--- config.mk ---
export PLATFORM = asap7
export DESIGN_NAME = wb_merge_flat
export DESIGN_NICKNAME = d
export VERILOG_FILES = /design/src/rtl/wb_merge_if.sv /design/src/rtl/wb_merge.sv /design/src/flat_wrapper.sv
export SDC_FILE = /design/constraint.sdc
export NUM_CORES = 1
export LEC_CHECK = 0
export ABC_CLOCK_PERIOD_IN_PS = 1970
export BUFFER_PORTS_ARGS = -buffer_cell BUFx3_ASAP7_75t_R
export CAP_MARGIN = 20
export CORE_ASPECT_RATIO = 0.7
export CORE_MARGIN = 2
export CORE_UTILIZATION = 45
export CORNER = WC
export DETAILED_ROUTE_END_ITERATION = 16
export HOLD_SLACK_MARGIN = 2.0
export PLACE_DENSITY = 0.66
export SKIP_CTS_REPAIR_TIMING = 1
export SLEW_MARGIN = 5
export SYNTH_ARGS = -nofsm -noshare
export SYNTH_HDL_FRONTEND = slang
export SYNTH_SLANG_ARGS = --single-unit
--- constraint.sdc ---
# times in ps, capacitances in fF
create_clock -name clk -period 1970 [get_ports clk]
set_input_delay 295.5 -clock clk [delete_from_list [all_inputs] [get_ports clk]]
set_output_delay 295.5 -clock clk [all_outputs]
set_load 5 [all_outputs]
--- src/rtl/wb_merge_if.sv ---
// Register-file write-back bundle: one synchronous write port (enable, address, data).
`ifndef DATA_WIDTH
`define DATA_WIDTH 32
`endif

interface write_back_ifc #(
    parameter int ADDR_W = 6,
    parameter int DATA_W = `DATA_WIDTH
);
    logic              uses_rw;
    logic [ADDR_W-1:0] rw_addr;
    logic [DATA_W-1:0] rw_data;

    modport out (output uses_rw, rw_addr, rw_data);
    modport rf  (input  uses_rw, rw_addr, rw_data);
endinterface

--- src/rtl/wb_merge.sv ---
// Write-back merge: loads take the register-file port unconditionally, ALU results queue in a FIFO.
// Optional macro WB_MERGE_BYPASS_EN lets an ALU result skip an empty FIFO straight into the output register.
`ifndef DATA_WIDTH
`define DATA_WIDTH 32
`endif

module wb_merge #(
    parameter int DEPTH  = 4,
    parameter int ADDR_W = 6,
    parameter int DATA_W = `DATA_WIDTH
) (
    input  logic                       clk,
    input  logic                       rst,
    input  logic                       i_alu_valid,
    input  logic [ADDR_W-1:0]          i_alu_addr,
    input  logic [DATA_W-1:0]          i_alu_data,
    output logic                       o_alu_ready,
    input  logic                       i_mem_valid,
    input  logic [ADDR_W-1:0]          i_mem_addr,
    input  logic [DATA_W-1:0]          i_mem_data,
    write_back_ifc.out                 o_wb,
    input  logic [ADDR_W-1:0]          i_query_addr,
    output logic                       o_query_hit,
    output logic [DATA_W-1:0]          o_query_data,
    output logic [$clog2(DEPTH):0]     o_count
);
    localparam int PTR_W = $clog2(DEPTH);
    localparam int CNT_W = PTR_W + 1;
    localparam logic [CNT_W-1:0] DEPTH_C = CNT_W'(DEPTH);

    logic [PTR_W-1:0]  rd_ptr_q, rd_ptr_d;
    logic [PTR_W-1:0]  wr_ptr_q, wr_ptr_d;
    logic [CNT_W-1:0]  count_q, count_d;
    logic              uses_rw_q, uses_rw_d;
    logic [ADDR_W-1:0] rw_addr_q, rw_addr_d;
    logic [DATA_W-1:0] rw_data_q, rw_data_d;

    logic [ADDR_W-1:0] fifo_addr_q [DEPTH];
    logic [DATA_W-1:0] fifo_data_q [DEPTH];

    logic alu_ready;
    logic alu_take;
    logic mem_take;
    logic fifo_empty;
    logic bypass;
    logic push;
    logic pop;

    // Ready looks only at registered occupancy, so a full FIFO refuses even while popping.
    assign alu_ready  = (count_q < DEPTH_C);
    assign alu_take   = i_alu_valid && alu_ready && (i_alu_addr != '0);
    assign mem_take   = i_mem_valid && (i_mem_addr != '0);
    assign fifo_empty = (count_q == '0);

`ifdef WB_MERGE_BYPASS_EN
    assign bypass = fifo_empty && !mem_take && alu_take;
`else
    assign bypass = 1'b0;
`endif

    assign pop  = !mem_take && !fifo_empty;
    assign push = alu_take && !bypass;

    always_comb begin
        uses_rw_d = 1'b0;
        rw_addr_d = rw_addr_q;
        rw_data_d = rw_data_q;
        if (mem_take) begin
            uses_rw_d = 1'b1;
            rw_addr_d = i_mem_addr;
            rw_data_d = i_mem_data;
        end else if (!fifo_empty) begin
            uses_rw_d = 1'b1;
            rw_addr_d = fifo_addr_q[rd_ptr_q];
            rw_data_d = fifo_data_q[rd_ptr_q];
        end else if (bypass) begin
            uses_rw_d = 1'b1;
            rw_addr_d = i_alu_addr;
            rw_data_d = i_alu_data;
        end
    end

    always_comb begin
        rd_ptr_d = pop  ? rd_ptr_q + PTR_W'(1) : rd_ptr_q;
        wr_ptr_d = push ? wr_ptr_q + PTR_W'(1) : wr_ptr_q;
        count_d  = count_q;
        case ({push, pop})
            2'b10:   count_d = count_q + CNT_W'(1);
            2'b01:   count_d = count_q - CNT_W'(1);
            default: count_d = count_q;
        endcase
    end

    always_ff @(posedge clk) begin
        if (rst) begin
            rd_ptr_q  <= '0;
            wr_ptr_q  <= '0;
            count_q   <= '0;
            uses_rw_q <= 1'b0;
            rw_addr_q <= '0;
            rw_data_q <= '0;
        end else begin
            rd_ptr_q  <= rd_ptr_d;
            wr_ptr_q  <= wr_ptr_d;
            count_q   <= count_d;
            uses_rw_q <= uses_rw_d;
            rw_addr_q <= rw_addr_d;
            rw_data_q <= rw_data_d;
        end
    end

    // Storage carries no reset; only entries between the pointers are ever read.
    always_ff @(posedge clk) begin
        if (push) begin
            fifo_addr_q[wr_ptr_q] <= i_alu_addr;
            fifo_data_q[wr_ptr_q] <= i_alu_data;
        end
    end

    // Scan oldest to youngest (output register, then head..tail) so the last match is the youngest.
    logic [PTR_W-1:0] scan_idx;
    always_comb begin
        o_query_hit  = 1'b0;
        o_query_data = '0;
        scan_idx     = rd_ptr_q;
        if (i_query_addr != '0) begin
            if (uses_rw_q && (rw_addr_q == i_query_addr)) begin
                o_query_hit  = 1'b1;
                o_query_data = rw_data_q;
            end
            for (int k = 0; k < DEPTH; k++) begin
                scan_idx = rd_ptr_q + PTR_W'(k);
                if ((CNT_W'(k) < count_q) && (fifo_addr_q[scan_idx] == i_query_addr)) begin
                    o_query_hit  = 1'b1;
                    o_query_data = fifo_data_q[scan_idx];
                end
            end
        end
    end

    assign o_alu_ready  = alu_ready;
    assign o_count      = count_q;
    assign o_wb.uses_rw = uses_rw_q;
    assign o_wb.rw_addr = rw_addr_q;
    assign o_wb.rw_data = rw_data_q;
endmodule

--- src/flat_wrapper.sv ---
// flat-port wrapper written by rule: the top's interface ports become plain ports
module wb_merge_flat 
#(
    parameter int DEPTH  = 4,
    parameter int ADDR_W = 6,
    parameter int DATA_W = `DATA_WIDTH
)
  (clk, rst, i_alu_valid, i_alu_addr, i_alu_data, o_alu_ready, i_mem_valid, i_mem_addr, i_mem_data, i_query_addr, o_query_hit, o_query_data, o_count, o_wb_uses_rw, o_wb_rw_addr, o_wb_rw_data);
  write_back_ifc #(.ADDR_W(ADDR_W), .DATA_W(DATA_W)) o_wb_i ();
  input  logic clk;
  input  logic rst;
  input  logic i_alu_valid;
  input  logic [ADDR_W-1:0] i_alu_addr;
  input  logic [DATA_W-1:0] i_alu_data;
  output logic o_alu_ready;
  input  logic i_mem_valid;
  input  logic [ADDR_W-1:0] i_mem_addr;
  input  logic [DATA_W-1:0] i_mem_data;
  input  logic [ADDR_W-1:0] i_query_addr;
  output logic o_query_hit;
  output logic [DATA_W-1:0] o_query_data;
  output logic [$clog2(DEPTH):0] o_count;
  output wire logic [$bits(o_wb_i.uses_rw)-1:0] o_wb_uses_rw;
  output wire logic [$bits(o_wb_i.rw_addr)-1:0] o_wb_rw_addr;
  output wire logic [$bits(o_wb_i.rw_data)-1:0] o_wb_rw_data;
  assign o_wb_uses_rw = o_wb_i.uses_rw;
  assign o_wb_rw_addr = o_wb_i.rw_addr;
  assign o_wb_rw_data = o_wb_i.rw_data;
  wb_merge #(.DEPTH(DEPTH), .ADDR_W(ADDR_W), .DATA_W(DATA_W)) u_core (.clk(clk), .rst(rst), .i_alu_valid(i_alu_valid), .i_alu_addr(i_alu_addr), .i_alu_data(i_alu_data), .o_alu_ready(o_alu_ready), .i_mem_valid(i_mem_valid), .i_mem_addr(i_mem_addr), .i_mem_data(i_mem_data), .o_wb(o_wb_i), .i_query_addr(i_query_addr), .o_query_hit(o_query_hit), .o_query_data(o_query_data), .o_count(o_count));
endmodule
* Yosys cells after proc, flatten, opt, wreduce, memory -nomap -nowiden *
Memory sizes are Yosys's and may differ from the RTL's. A register that Yosys moved wholly into a read port is not among the register bits.
Cells that the tools add are included.

storage, ports and cells
  input bits = 86
  flip-flop bits (word level) = 46
  memory bits (writable) = 152
  output and inout port bits = 76
  memories = 2
  word-level logic and storage cells = 68

memories
  name                words  bits a word  read ports  clocked after memory_dff  write ports  RTL line        source
  u_core.fifo_data_q  4      32           4           1                         1            wb_merge.sv:39  logic [DATA_W-1:0] fifo_data_q [DEPTH];
  u_core.fifo_addr_q  4      6            4           1                         1            wb_merge.sv:38  logic [ADDR_W-1:0] fifo_addr_q [DEPTH];

cells by class
  mux-type cells = 25
  equality and inequality tests = 8
  add/subtract/negate cells = 6
  magnitude comparators = 5
  reductions and logical operators = 16

operator list
  cell                                                                         number
  32-bit 2-to-1 mux                                                            8
  6-bit equality test                                                          5
  6-bit nonzero test                                                           3
  6-bit 2-to-1 mux                                                             2
  1-bit 2-to-1 mux                                                             10
  1-bit logical AND                                                            9
  2-bit 2-to-1 mux                                                             4
  1-bit by 3-bit less-than comparator with 1-bit output, first input constant  2
  2-bit by 3-bit less-than comparator with 1-bit output, first input constant  2
  3-bit one-hot mux with 2 select lines                                        1
  2-bit by 1-bit adder with 2-bit output, second input constant                2
  2-bit adder, second input constant                                           2
  3-bit by 1-bit adder with 3-bit output, second input constant                1
  3-bit logical NOT                                                            1
  3-bit less-than comparator, second input constant                            1
  3-bit by 1-bit subtractor with 3-bit output, second input constant           1
  2-bit by 1-bit equality test with 1-bit output, second input constant        1
  2-bit equality test, second input constant                                   1
  1-bit logical NOT                                                            2
  2-bit by 1-bit != test with 1-bit output, second input constant              1
  2-bit nonzero test                                                           1

* Logic depth before layout (Yosys ltp) *
Gate-level depths: netlist of the first run.

  word-level depth = 8
  gate-level depth with buffers = 12

* Worst setup path after synthesis of the first run *
Ideal clock, no wire load.

  kind = input-to-output
  from = in i_query_addr[5]
  to = out o_query_data[0]
  path slack = 915.4 ps
  arrival = 759.1 ps
  cell stages on the path = 11
  path through = BUFx3 XNOR2x2 OR4x1 OR4x1 BUFx2 BUFx3 BUFx4f NOR2x1 NAND2x2 AOI211x1 OA21x2

on the way
  cells in the longest elaborated chain, start to end = 8

ends and longest elaborated chain
  item                             RTL line            source
  from (decl)                      flat_wrapper.sv:19  input logic [ADDR_W-1:0] i_query_addr;
  6-bit equality test              wb_merge.sv:127     if (uses_rw_q && (rw_addr_q == i_query_addr)) begin
  1-bit logical AND                wb_merge.sv:127
  32-bit 2-to-1 mux                wb_merge.sv:127
  32-bit 2-to-1 mux (4 in series)  wb_merge.sv:133     if ((CNT_W'(k) < count_q) && (fifo_addr_q[scan_idx] == i_query_addr)) begin
  32-bit 2-to-1 mux (*)            wb_merge.sv:126     if (i_query_addr != '0) begin
  to (decl)                        flat_wrapper.sv:21  output logic [DATA_W-1:0] o_query_data;

Every way passes the cells marked *; elsewhere a longest branch is shown, timed or not.

* Worst setup path in the final report of the first run *
  from = reg u_core.rd_ptr_q[0]
  to = out o_query_data[1]

on the way
  cells in the longest elaborated chain, start to end = 8

ends and longest elaborated chain
  item                                    RTL line         source
  from (decl)                             wb_merge.sv:31   logic [PTR_W-1:0] rd_ptr_q, rd_ptr_d;
  from (signal assigned)                  wb_merge.sv:103  rd_ptr_q <= rd_ptr_d;
  2-bit by 1-bit adder with 2-bit output  wb_merge.sv:132  scan_idx = rd_ptr_q + PTR_W'(k);
  memory 4 x 6 bit                        n/a
  6-bit equality test                     wb_merge.sv:133
  1-bit logical AND                       wb_merge.sv:133
  32-bit 2-to-1 mux (2 in series)         wb_merge.sv:133
  32-bit 2-to-1 mux (*)                   wb_merge.sv:133
  32-bit 2-to-1 mux (*)                   wb_merge.sv:126

Marks and branches as above.

==> results of run 1 <==
[layout make-up]
cell class                      instances  area, um2  share of cell area
Tap cell                              173       5.04              0.0208
Sequential cell                       200       58.4               0.241
Clock inverter                          7      0.962             0.00397
Inverter                              187       8.31              0.0343
Clock buffer                           25       7.20              0.0297
Multi-Input combinational cell       1481        146               0.601
Timing Repair Buffer                  191       16.8              0.0691
[kinds of logic (layout without fill, tap and decap cells)]
logic type | count (synthesis) | in the layout | share of synthesized area
buffers and inverters | 370 | 410 | 0.101
AO/OA/AOI/OAI | 763 | 763 | 0.350
flip-flops | 200 | 200 | 0.257
AND/OR/NAND/NOR | 696 | 696 | 0.276
XOR/XNOR | 22 | 22 | 0.0155
[how the worst max path moves through the flow]
stage,startpoint,cells after the start,slack (ps),end
4_1_cts,u_core.rd_ptr_q[0],13,457,o_query_data[21]
2_1_floorplan,i_query_addr[5],11,915,o_query_data[0]
6_report,u_core.rd_ptr_q[0],13,418,o_query_data[1]
3_5_place_dp,u_core.rd_ptr_q[0],13,594,o_query_data[21]
5_1_grt,u_core.rd_ptr_q[0],13,397,o_query_data[1]
3_3_place_gp,u_core.rd_ptr_q[0],13,598,o_query_data[21]
[cells in the mapped netlist]
library cell,number
BUFx12f,3
BUFx2,157
INVx4,1
INVx2,2
NAND3x1,1
XNOR2x2,19
AO221x1,16
AOI21x1,28
AO21x1,386
NOR3x1,8
AO32x1,4
INVx1,184
OAI21x1,19
OR3x1,22
NOR2x1,279
OR2x2,4
NAND2x1,196
OR5x1,4
OA21x2,84
OA211x2,159
DFFHQNx1,200
AO211x2,4
AOI211x1,23
AND5x2,1
AND2x2,103
AO22x1,34
AND3x1,45
OR4x1,9
BUFx4f,4
AOI221x1,2
BUFx3,14
XOR2x2,3
AND4x1,14
NAND2x2,10
AOI22x1,4
BUFx6f,5
[power by group through the flow]
| stage | sequential [mW] | combinational, mW | clock (mW) |
|---|---|---|---|
| after floorplan | 0.193 | 0.276 | 0 |
| after global placement | 0.205 | 0.301 | 0 |
| after detailed placement | 0.205 | 0.305 | 0 |
| after CTS | 0.202 | 0.306 | 0.105 |
| after global routing | 0.205 | 0.322 | 0.108 |
| final | 0.203 | 0.309 | 0.105 |
[critical path: cells and delay by family, from the launching register on]
| kind | cells | cell delay [ps] |
|---|---|---|
| AO/OA/AOI/OAI | 3 | 119 |
| buffers and inverters | 5 | 496 |
| flip-flops | 1 | 176 |
| AND/OR/NAND/NOR | 5 | 262 |
[registers in the layout, indices dropped and copies added, names as in the netlist, named ones only]
name	cells
u_core.fifo_data_q	128
u_core.rd_ptr_q	2
u_core.wr_ptr_q	2
u_core.o_wb.rw_data	32
u_core.o_count	3
u_core.o_wb.rw_addr	6
u_core.o_wb.uses_rw	1
u_core.fifo_addr_q	24
[layer usage]
layer | part of all wire | vias up | track usage
M4 | 0.15 | 161 | 0.0515
M1 | - | 7016 | -
M6 | 0.0020 | 0 | 0.000859
M2 | 0.40 | 9989 | 0.263
M7 | 0 | - | 0
M5 | 0.020 | 8 | 0.0157
M3 | 0.42 | 1396 | 0.189
[stage by stage]
stage	instances	area, um2	utilization	hold slack, ps
final	2264	243	0.486	108
after global placement	2232	234	0.470	108
after global routing	2264	243	0.486	111
after floorplan	2051	227	-	103
after CTS	2264	243	0.486	108
after detailed placement	2232	234	0.470	107
==> results.yml, run 1 <==
setup_path:
  r2r_end: "u_core.o_wb.rw_data[20]"
  crit_chain: "BUFx5 > BUFx5 > AND2x2 > AO21x1 > NOR3x1 > OR4x1 > OR5x1 > BUFx2 > NAND2x1 > BUFx2 > AOI211x1 > OA21x2 > BUFx3"
  cp.required_ps: 1675
  cp_max_fo: 90
  rr_worst_depth: 8
  critPathArrivalTime_ps: 1256
  worstSetupPathType: "register to output port"
  crit_path_end_kind: "output port"
  crit_slowest_cell: "DFFHQNx3"
  start_kind: "register"
  r2r_setup_slack_ps: 1205
  slowest_delay_ps: 176
floorplanning:
  core_um2: 499
  dieHeight_um: 22.8
  ioPinCount: 162
  start_util: 0.455
  dieArea_um2: 703
  row_count: 69
  die_width_um: 30.9
sta:
  fmax_mhz: 645
  slew_viol_final: 0
  rsz0062_at_grt: "no"
  skew_ps: 9.08
  fin_crit_sh: 0.788
  worst_slack_ps: 418
  setup_viol: 0
  fin_crit_ps: 1552
  worst_pin_slew_ps: 268
  hold_viol_final: 0
  tns_ps: 0
  relSlewSlack: 0.161
hold_path:
  min_from: "u_core.fifo_data_q[0][11]"
  holdPathEnd: "u_core.fifo_data_q[0][11]"
  hp-class: "register to register"
  whs_path_depth: 2
global_routing:
  grt_usage: 0.106
  grt_pass1_vias: 15564
  grt-ovfl-total: 0
  grt_pass1_wl_mm: 9.32
  grt_max_degree: 91
status:
  status: "complete, no violations"
detailed_routing:
  avgRoutedWirePerCell_um: 2.83
  vias: 18570
  first_pass_iters: 6
  antenna_left: 0
  viasPerCell: 8.20
  wl_m3_mm: 2.70
  dr.first_iter.drc_count: 551
  drc: 0
  m2_length_mm: 2.59
  routed_wl_mm: 6.40
  wl_m4_um: 964
cts:
  clock-sinks: 200
  cts_max_path_buffers: 2
  cts_max_level: 4
  clk_latency_ps: 121
  path_clk_slew_ps: 22
  cts_buffers: 17
  cts_tree: "done"
  cts_root_buf: "BUFx8"
power_and_ir_drop:
  p_int_mw: 0.377
  p_sw_mw: 0.236
  p_leak_nw: 3010
  p_comb_frac: 0.501
  clockPowerShare: 0.170
  p_per_area_mw_per_mm2: 2540
  total_power_mw: 0.616
  p_seq_frac: 0.329
  peakVddDrop_v: 0.00159
  switching_share: 0.383
placement:
  portBuffers: 161
  hpwlAfterDp_mm: 4.40
  gp_congestion: 0.585
  dp_slack_ps: 594
synthesis:
  syn_nets: 2137
  seq_area_frac_synth: 0.257
  synth-warning-count: 1
  synth_cells: 2051
  yosysUniqueCellTypes: 36
  synth-seq-cells: 200
  ys_top_cells_by_area: "DFFHQNx1 (26%), AO21x1 (15%), NOR2x1 (11%)"
  syn_avg_cell_area_um2: 0.111
  synth_top_area_share: 0.257
  synth_top_cell_by_area: "DFFHQNx1"
  syn-cell-area_um2: 227
finish:
  syn2layout_area_growth_pct: 6.81
  drive_gt1_frac: 0.296
  n_fill_cell: 2600
  nets: 2164
  final_common_cell: "AO21x1"
  layout_common_cells: "AO21x1 (386), NOR2x1 (279), NAND2x1 (196), DFFHQNx1 (196), INVx1 (183)"
  antenna_cells: 0
run:
  maxCapViolCount: 0
Note: power is estimated with default switching activity, not from simulation.
==> run 2, diff against run 1 <==
--- a/config.mk
+++ b/config.mk
@@ -5,7 +5,7 @@
 export SDC_FILE = /design/constraint.sdc
 export NUM_CORES = 1
 export LEC_CHECK = 0
-export ABC_CLOCK_PERIOD_IN_PS = 1970
+export ABC_CLOCK_PERIOD_IN_PS = 1385
 export BUFFER_PORTS_ARGS = -buffer_cell BUFx3_ASAP7_75t_R
 export CAP_MARGIN = 20
 export CORE_ASPECT_RATIO = 0.7
@@ -14,7 +14,7 @@
 export CORNER = WC
 export DETAILED_ROUTE_END_ITERATION = 16
 export HOLD_SLACK_MARGIN = 2.0
-export PLACE_DENSITY = 0.66
+export PLACE_DENSITY = 0.68
 export SKIP_CTS_REPAIR_TIMING = 1
 export SLEW_MARGIN = 5
 export SYNTH_ARGS = -nofsm -noshare
==> constraint.sdc (replaced) <==
# times in ps, capacitances in fF
create_clock -name clk -period 1385 [get_ports clk]
set_input_delay 207.75 -clock clk [delete_from_list [all_inputs] [get_ports clk]]
set_output_delay 207.75 -clock clk [all_outputs]
set_load 5 [all_outputs]
==> results.yml, run 2 (synthesis results as in run 1) <==
finish:
  syn2layout_area_growth_pct: 7.14
  nets: 2174
  layoutNonFillerInstCount: 2274
  antenna_cells: 0
  drive_gt1_frac: 0.299
  final_common_cell: "AO21x1"
  top_register: "u_core.fifo_data_q"
  largest_register_ffs: 128
  layout_common_cells: "AO21x1 (386), NOR2x1 (279), NAND2x1 (196), DFFHQNx1 (196), INVx1 (183)"
cts:
  path_clk_slew_ps: 24
  cts_buffers: 17
  cts_root_buf: "BUFx8"
  cts_max_path_buffers: 2
  cts_tree: "done"
  cts_max_level: 4
  clk_latency_ps: 122
  clock-sinks: 200
placement:
  portBuffers: 161
  placedCellCount: 2239
  hpwlAfterDp_mm: 4.38
  gp_congestion: 0.589
global_routing:
  grt_pass1_wl_mm: 9.22
  grt-ovfl-total: 0
  grt_max_degree: 91
  gr-usage-m2: 0.254
  grt_usage: 0.104
  grt_use_m4: 0.0484
  grtUsagem3: 0.189
  grt_busiest_layer: "M2"
  grt_pass1_vias: 15814
power_and_ir_drop:
  total_power_mw: 0.866
  p_per_area_mw_per_mm2: 3560
  peakVddDrop_v: 0.00306
  p_leak_nw: 3030
hold_path:
  hp-class: "register to register"
sta:
  skew_ps: 10.3
  relSlewSlack: 0.156
  rsz0062_at_grt: "no"
  fmax_mhz: 823
  fin_crit_ps: 1216
  hold_viol_final: 0
  slew_viol_final: 0
  tns_ps: 0
  worst_pin_slew_ps: 270
  setup_viol: 0
  holdWs_ps: 107
  fin_crit_sh: 0.878
setup_path:
  slowest_delay_ps: 204
  crit_slowest_cell: "DFFHQNx3"
  r2r_setup_slack_ps: 734
  cp.required_ps: 1177
  crit_path_end_kind: "output port"
  start_kind: "register"
  cp_max_fo: 51
  cp_top_family: "buffers and inverters"
  path_buf_inv: 3
  critPathArrivalTime_ps: 1008
  worstSetupPathType: "register to output port"
  crit_chain: "INVx4 > AOI211x1 > OR3x1 > AOI221x1 > AND5x2 > BUFx2 > NOR3x1 > AO21x1 > OA21x2 > BUFx3"
floorplanning:
  die_width_um: 30.9
  core_um2: 499
  ioPinCount: 162
  start_util: 0.455
  row_count: 69
  dieHeight_um: 22.8
  dieArea_um2: 703
detailed_routing:
  m2_length_mm: 2.51
  dr.first_iter.drc_count: 443
  vias: 18433
  avgRoutedWirePerCell_um: 2.78
  wl_m4_um: 912
  routed_wl_mm: 6.32
  viasPerCell: 8.11
  wl_m3_mm: 2.74
  drc: 0
  antenna_left: 0
  first_pass_iters: 6
status:
  status: "complete, no violations"
run:
  maxCapViolCount: 0
run 2: cell types whose count changed in the layout (fill, tap and decap cells not counted), moves of 2 or more:
cell	previous run	this run
CKINVDCx5p33	0	2
INVx5	2	6
BUFx2	17	24
BUFx3	168	166
BUFx24	3	1
BUFx5	7	5
BUFx6f	1	5
run 2: worst paths after layout:
path                                  start                   endpoint  cells past startpoint
setup / recovery         u_core.rd_ptr_q[0]           o_query_data[30]                     10
hold / removal    u_core.fifo_data_q[0][20]  u_core.fifo_data_q[0][20]                      2
setup reg to reg          u_core.o_count[2]  u_core.fifo_data_q[3][14]                      5
hold reg to reg   u_core.fifo_data_q[0][20]  u_core.fifo_data_q[0][20]                      2
run 2: layer usage:
layer  up-vias  share of wire
M7           -              0
M6           0              0
M5           2          0.025
M4         150           0.14
M3        1318           0.43
M2        9927           0.40
M1        7036              -
run 2: power breakdown:
part           internal [mW]  total [mW]  switching [mW]
combinational          0.230       0.440           0.207
sequential             0.218       0.287          0.0678
clock                 0.0784       0.140          0.0611
total                  0.527       0.866           0.336
run 2: cell type report:
type | instances | area (um2)
Clock buffer | 20 | 6.07
Clock inverter | 12 | 1.69
Fill cell | 2645 | 256
Inverter | 187 | 8.31
Multi-Input combinational cell | 1481 | 146
Sequential cell | 200 | 58.4
Tap cell | 173 | 5.04
Timing Repair Buffer | 201 | 17.9
run 2: stage by stage:
stage	utilization	setup slack (ps)	cell area, um2
CTS	0.486	175	243
global placement	0.471	321	235
finish	0.488	169	243
global route	0.488	146	243
floorplan	-	506	227
detailed placement	0.471	309	235
run 2: tightest hold or removal path: stages, from the launching register on:
cell	delay [ps]
DFFHQNx1	79
NOR2x1	21
AO21x1	28
==> run 3, diff against run 2 <==
--- a/config.mk
+++ b/config.mk
@@ -5,7 +5,7 @@
 export SDC_FILE = /design/constraint.sdc
 export NUM_CORES = 1
 export LEC_CHECK = 0
-export ABC_CLOCK_PERIOD_IN_PS = 1385
+export ABC_CLOCK_PERIOD_IN_PS = 1580
 export BUFFER_PORTS_ARGS = -buffer_cell BUFx3_ASAP7_75t_R
 export CAP_MARGIN = 20
 export CORE_ASPECT_RATIO = 0.7
@@ -14,7 +14,7 @@
 export CORNER = WC
 export DETAILED_ROUTE_END_ITERATION = 16
 export HOLD_SLACK_MARGIN = 2.0
-export PLACE_DENSITY = 0.68
+export PLACE_DENSITY = 0.66
 export SKIP_CTS_REPAIR_TIMING = 1
 export SLEW_MARGIN = 5
 export SYNTH_ARGS = -nofsm -noshare
==> constraint.sdc (replaced) <==
# times in ps, capacitances in fF
create_clock -name clk -period 1580 [get_ports clk]
set_input_delay 237 -clock clk [delete_from_list [all_inputs] [get_ports clk]]
set_output_delay 237 -clock clk [all_outputs]
set_load 5 [all_outputs]
==> results.yml, run 3 (synthesis results as in run 1) <==
sta:
  skew_ps: 9.58
  fmax_mhz: 693
  holdWs_ps: 109
  fin_crit_sh: 0.914
  slew_viol_final: 0
  hold_viol_final: 0
  fin_crit_ps: 1444
  setup_viol: 0
  tns_ps: 0
  relSlewSlack: 0.0880
  rsz0062_at_grt: "no"
  worst_pin_slew_ps: 292
hold_path:
  hp-class: "register to register"
  whs_path_depth: 2
  min_from: "u_core.fifo_data_q[2][29]"
run:
  maxCapViolCount: 0
setup_path:
  cp_max_fo: 85
  cp_top_family: "simple AND/OR/NAND/NOR gates"
  start_kind: "register"
  crit_path_end_kind: "output port"
  cp.required_ps: 1343
  critPathArrivalTime_ps: 1207
  crit_cells: 10
  r2r_start: "u_core.o_count[2]"
  worstSetupStartpoint: "u_core.rd_ptr_q[1]"
  crit_chain: "BUFx5 > OA211x2 > AO21x1 > XOR2x2 > OR5x1 > NAND2x1 > BUFx2 > AOI211x1 > OA21x2 > BUFx3"
  crit_slowest_cell: "DFFHQNx3"
  worstSetupPathType: "register to output port"
  rr_worst_depth: 6
  path_buf_inv: 3
  slowest_delay_ps: 169
cts:
  cts_tree: "done"
  cts_buffers: 17
  clk_latency_ps: 120
  cts_max_level: 4
  path_clk_slew_ps: 22
  cts_root_buf: "BUFx8"
  clock-sinks: 200
  cts_max_path_buffers: 2
placement:
  hpwlAfterDp_mm: 4.50
  placedCellCount: 2232
  gp_congestion: 0.578
  portBuffers: 161
finish:
  nets: 2164
  top_register: "u_core.fifo_data_q"
  layoutNonFillerInstCount: 2264
  syn2layout_area_growth_pct: 6.78
  drive_gt1_frac: 0.296
  final_common_cell: "AO21x1"
  layout_common_cells: "AO21x1 (386), NOR2x1 (279), NAND2x1 (196), DFFHQNx1 (196), INVx1 (183)"
  antenna_cells: 0
  post-route-util: 0.486
  largest_register_ffs: 128
detailed_routing:
  first_pass_iters: 4
  routed_wl_mm: 6.32
  wl_m4_um: 897
  viasPerCell: 8.12
  antenna_left: 0
  m2_length_mm: 2.63
  wl_m3_mm: 2.64
  vias: 18388
  dr.first_iter.drc_count: 636
  avgRoutedWirePerCell_um: 2.79
  drc: 0
global_routing:
  grt_pass1_vias: 15620
  grt_usage: 0.105
  grt_max_degree: 86
  grt_pass1_wl_mm: 9.24
  grt-ovfl-total: 0
floorplanning:
  die_width_um: 30.9
  dieHeight_um: 22.8
  start_util: 0.455
  dieArea_um2: 703
  row_count: 69
  ioPinCount: 162
  core_um2: 499
power_and_ir_drop:
  p_comb_frac: 0.501
  clockPowerShare: 0.169
  p_per_area_mw_per_mm2: 3170
  peakVddDrop_v: 0.00182
  p_leak_nw: 3020
  p_sw_mw: 0.293
  switching_share: 0.382
  p_int_mw: 0.472
  p_seq_frac: 0.331
status:
  status: "complete, no violations"
## run 3: cell types whose count changed in the layout (fill, tap and decap cells not counted), moves of 2 or more
cell and change:
INVx3 +2, BUFx24 +2, BUFx2 -8, BUFx6f -3, INVx5 -2, CKINVDCx5p33 -2, INVx6 -4, BUFx5 +5
## run 3: stage by stage
step,power [mW],worst slack (ps),area (um2)
finish,0.768,136,243
global route,0.792,138,243
CTS,0.763,209,243
detailed placement,0.636,337,235
global placement,0.632,354,235
floorplan,0.585,642,227
## run 3: worst register-to-register path: stages, from the launching register on
cell,delay [ps]
DFFHQNx1,136
AND3x1,109
AND3x1,51
BUFx2,102
BUFx5,141
NOR2x1,63
AO21x1,39
## run 3: path summary, 6_finish.rpt
| check | to | slack, ps |
|---|---|---|
| setup / recovery | o_query_data[1] | 136 |
| hold / removal | u_core.fifo_data_q[2][29] | 109 |
| setup reg to reg | u_core.fifo_data_q[3][11] | 930 |
| hold reg to reg | u_core.fifo_data_q[2][29] | 109 |
## run 3: layout make-up
type                            instances  area (um2)
Multi-Input combinational cell       1481         146
Tap cell                              173        5.04
Fill cell                            2630         256
Sequential cell                       200        58.4
Clock buffer                           26        7.41
Clock inverter                          6       0.525
Inverter                              187        8.31
Timing Repair Buffer                  191        16.9
## run 3: power groups by stage
stage          combinational [mW]  clock, mW  sequential [mW]
2_1_floorplan               0.344          0            0.241
6_report                    0.385      0.129            0.254
4_1_cts                     0.381      0.130            0.253
3_3_place_gp                0.376          0            0.256
3_5_place_dp                0.380          0            0.256
5_1_grt                     0.402      0.134            0.257
## run 3: per-layer routing
layer | up-vias | track usage | part of all wire
M1 | 7016 | - | -
M2 | 9961 | 0.263 | 0.42
M3 | 1295 | 0.183 | 0.42
M4 | 116 | 0.0488 | 0.14
M5 | 0 | 0.0192 | 0.023
M6 | 0 | 0 | 0
M7 | - | 0 | 0
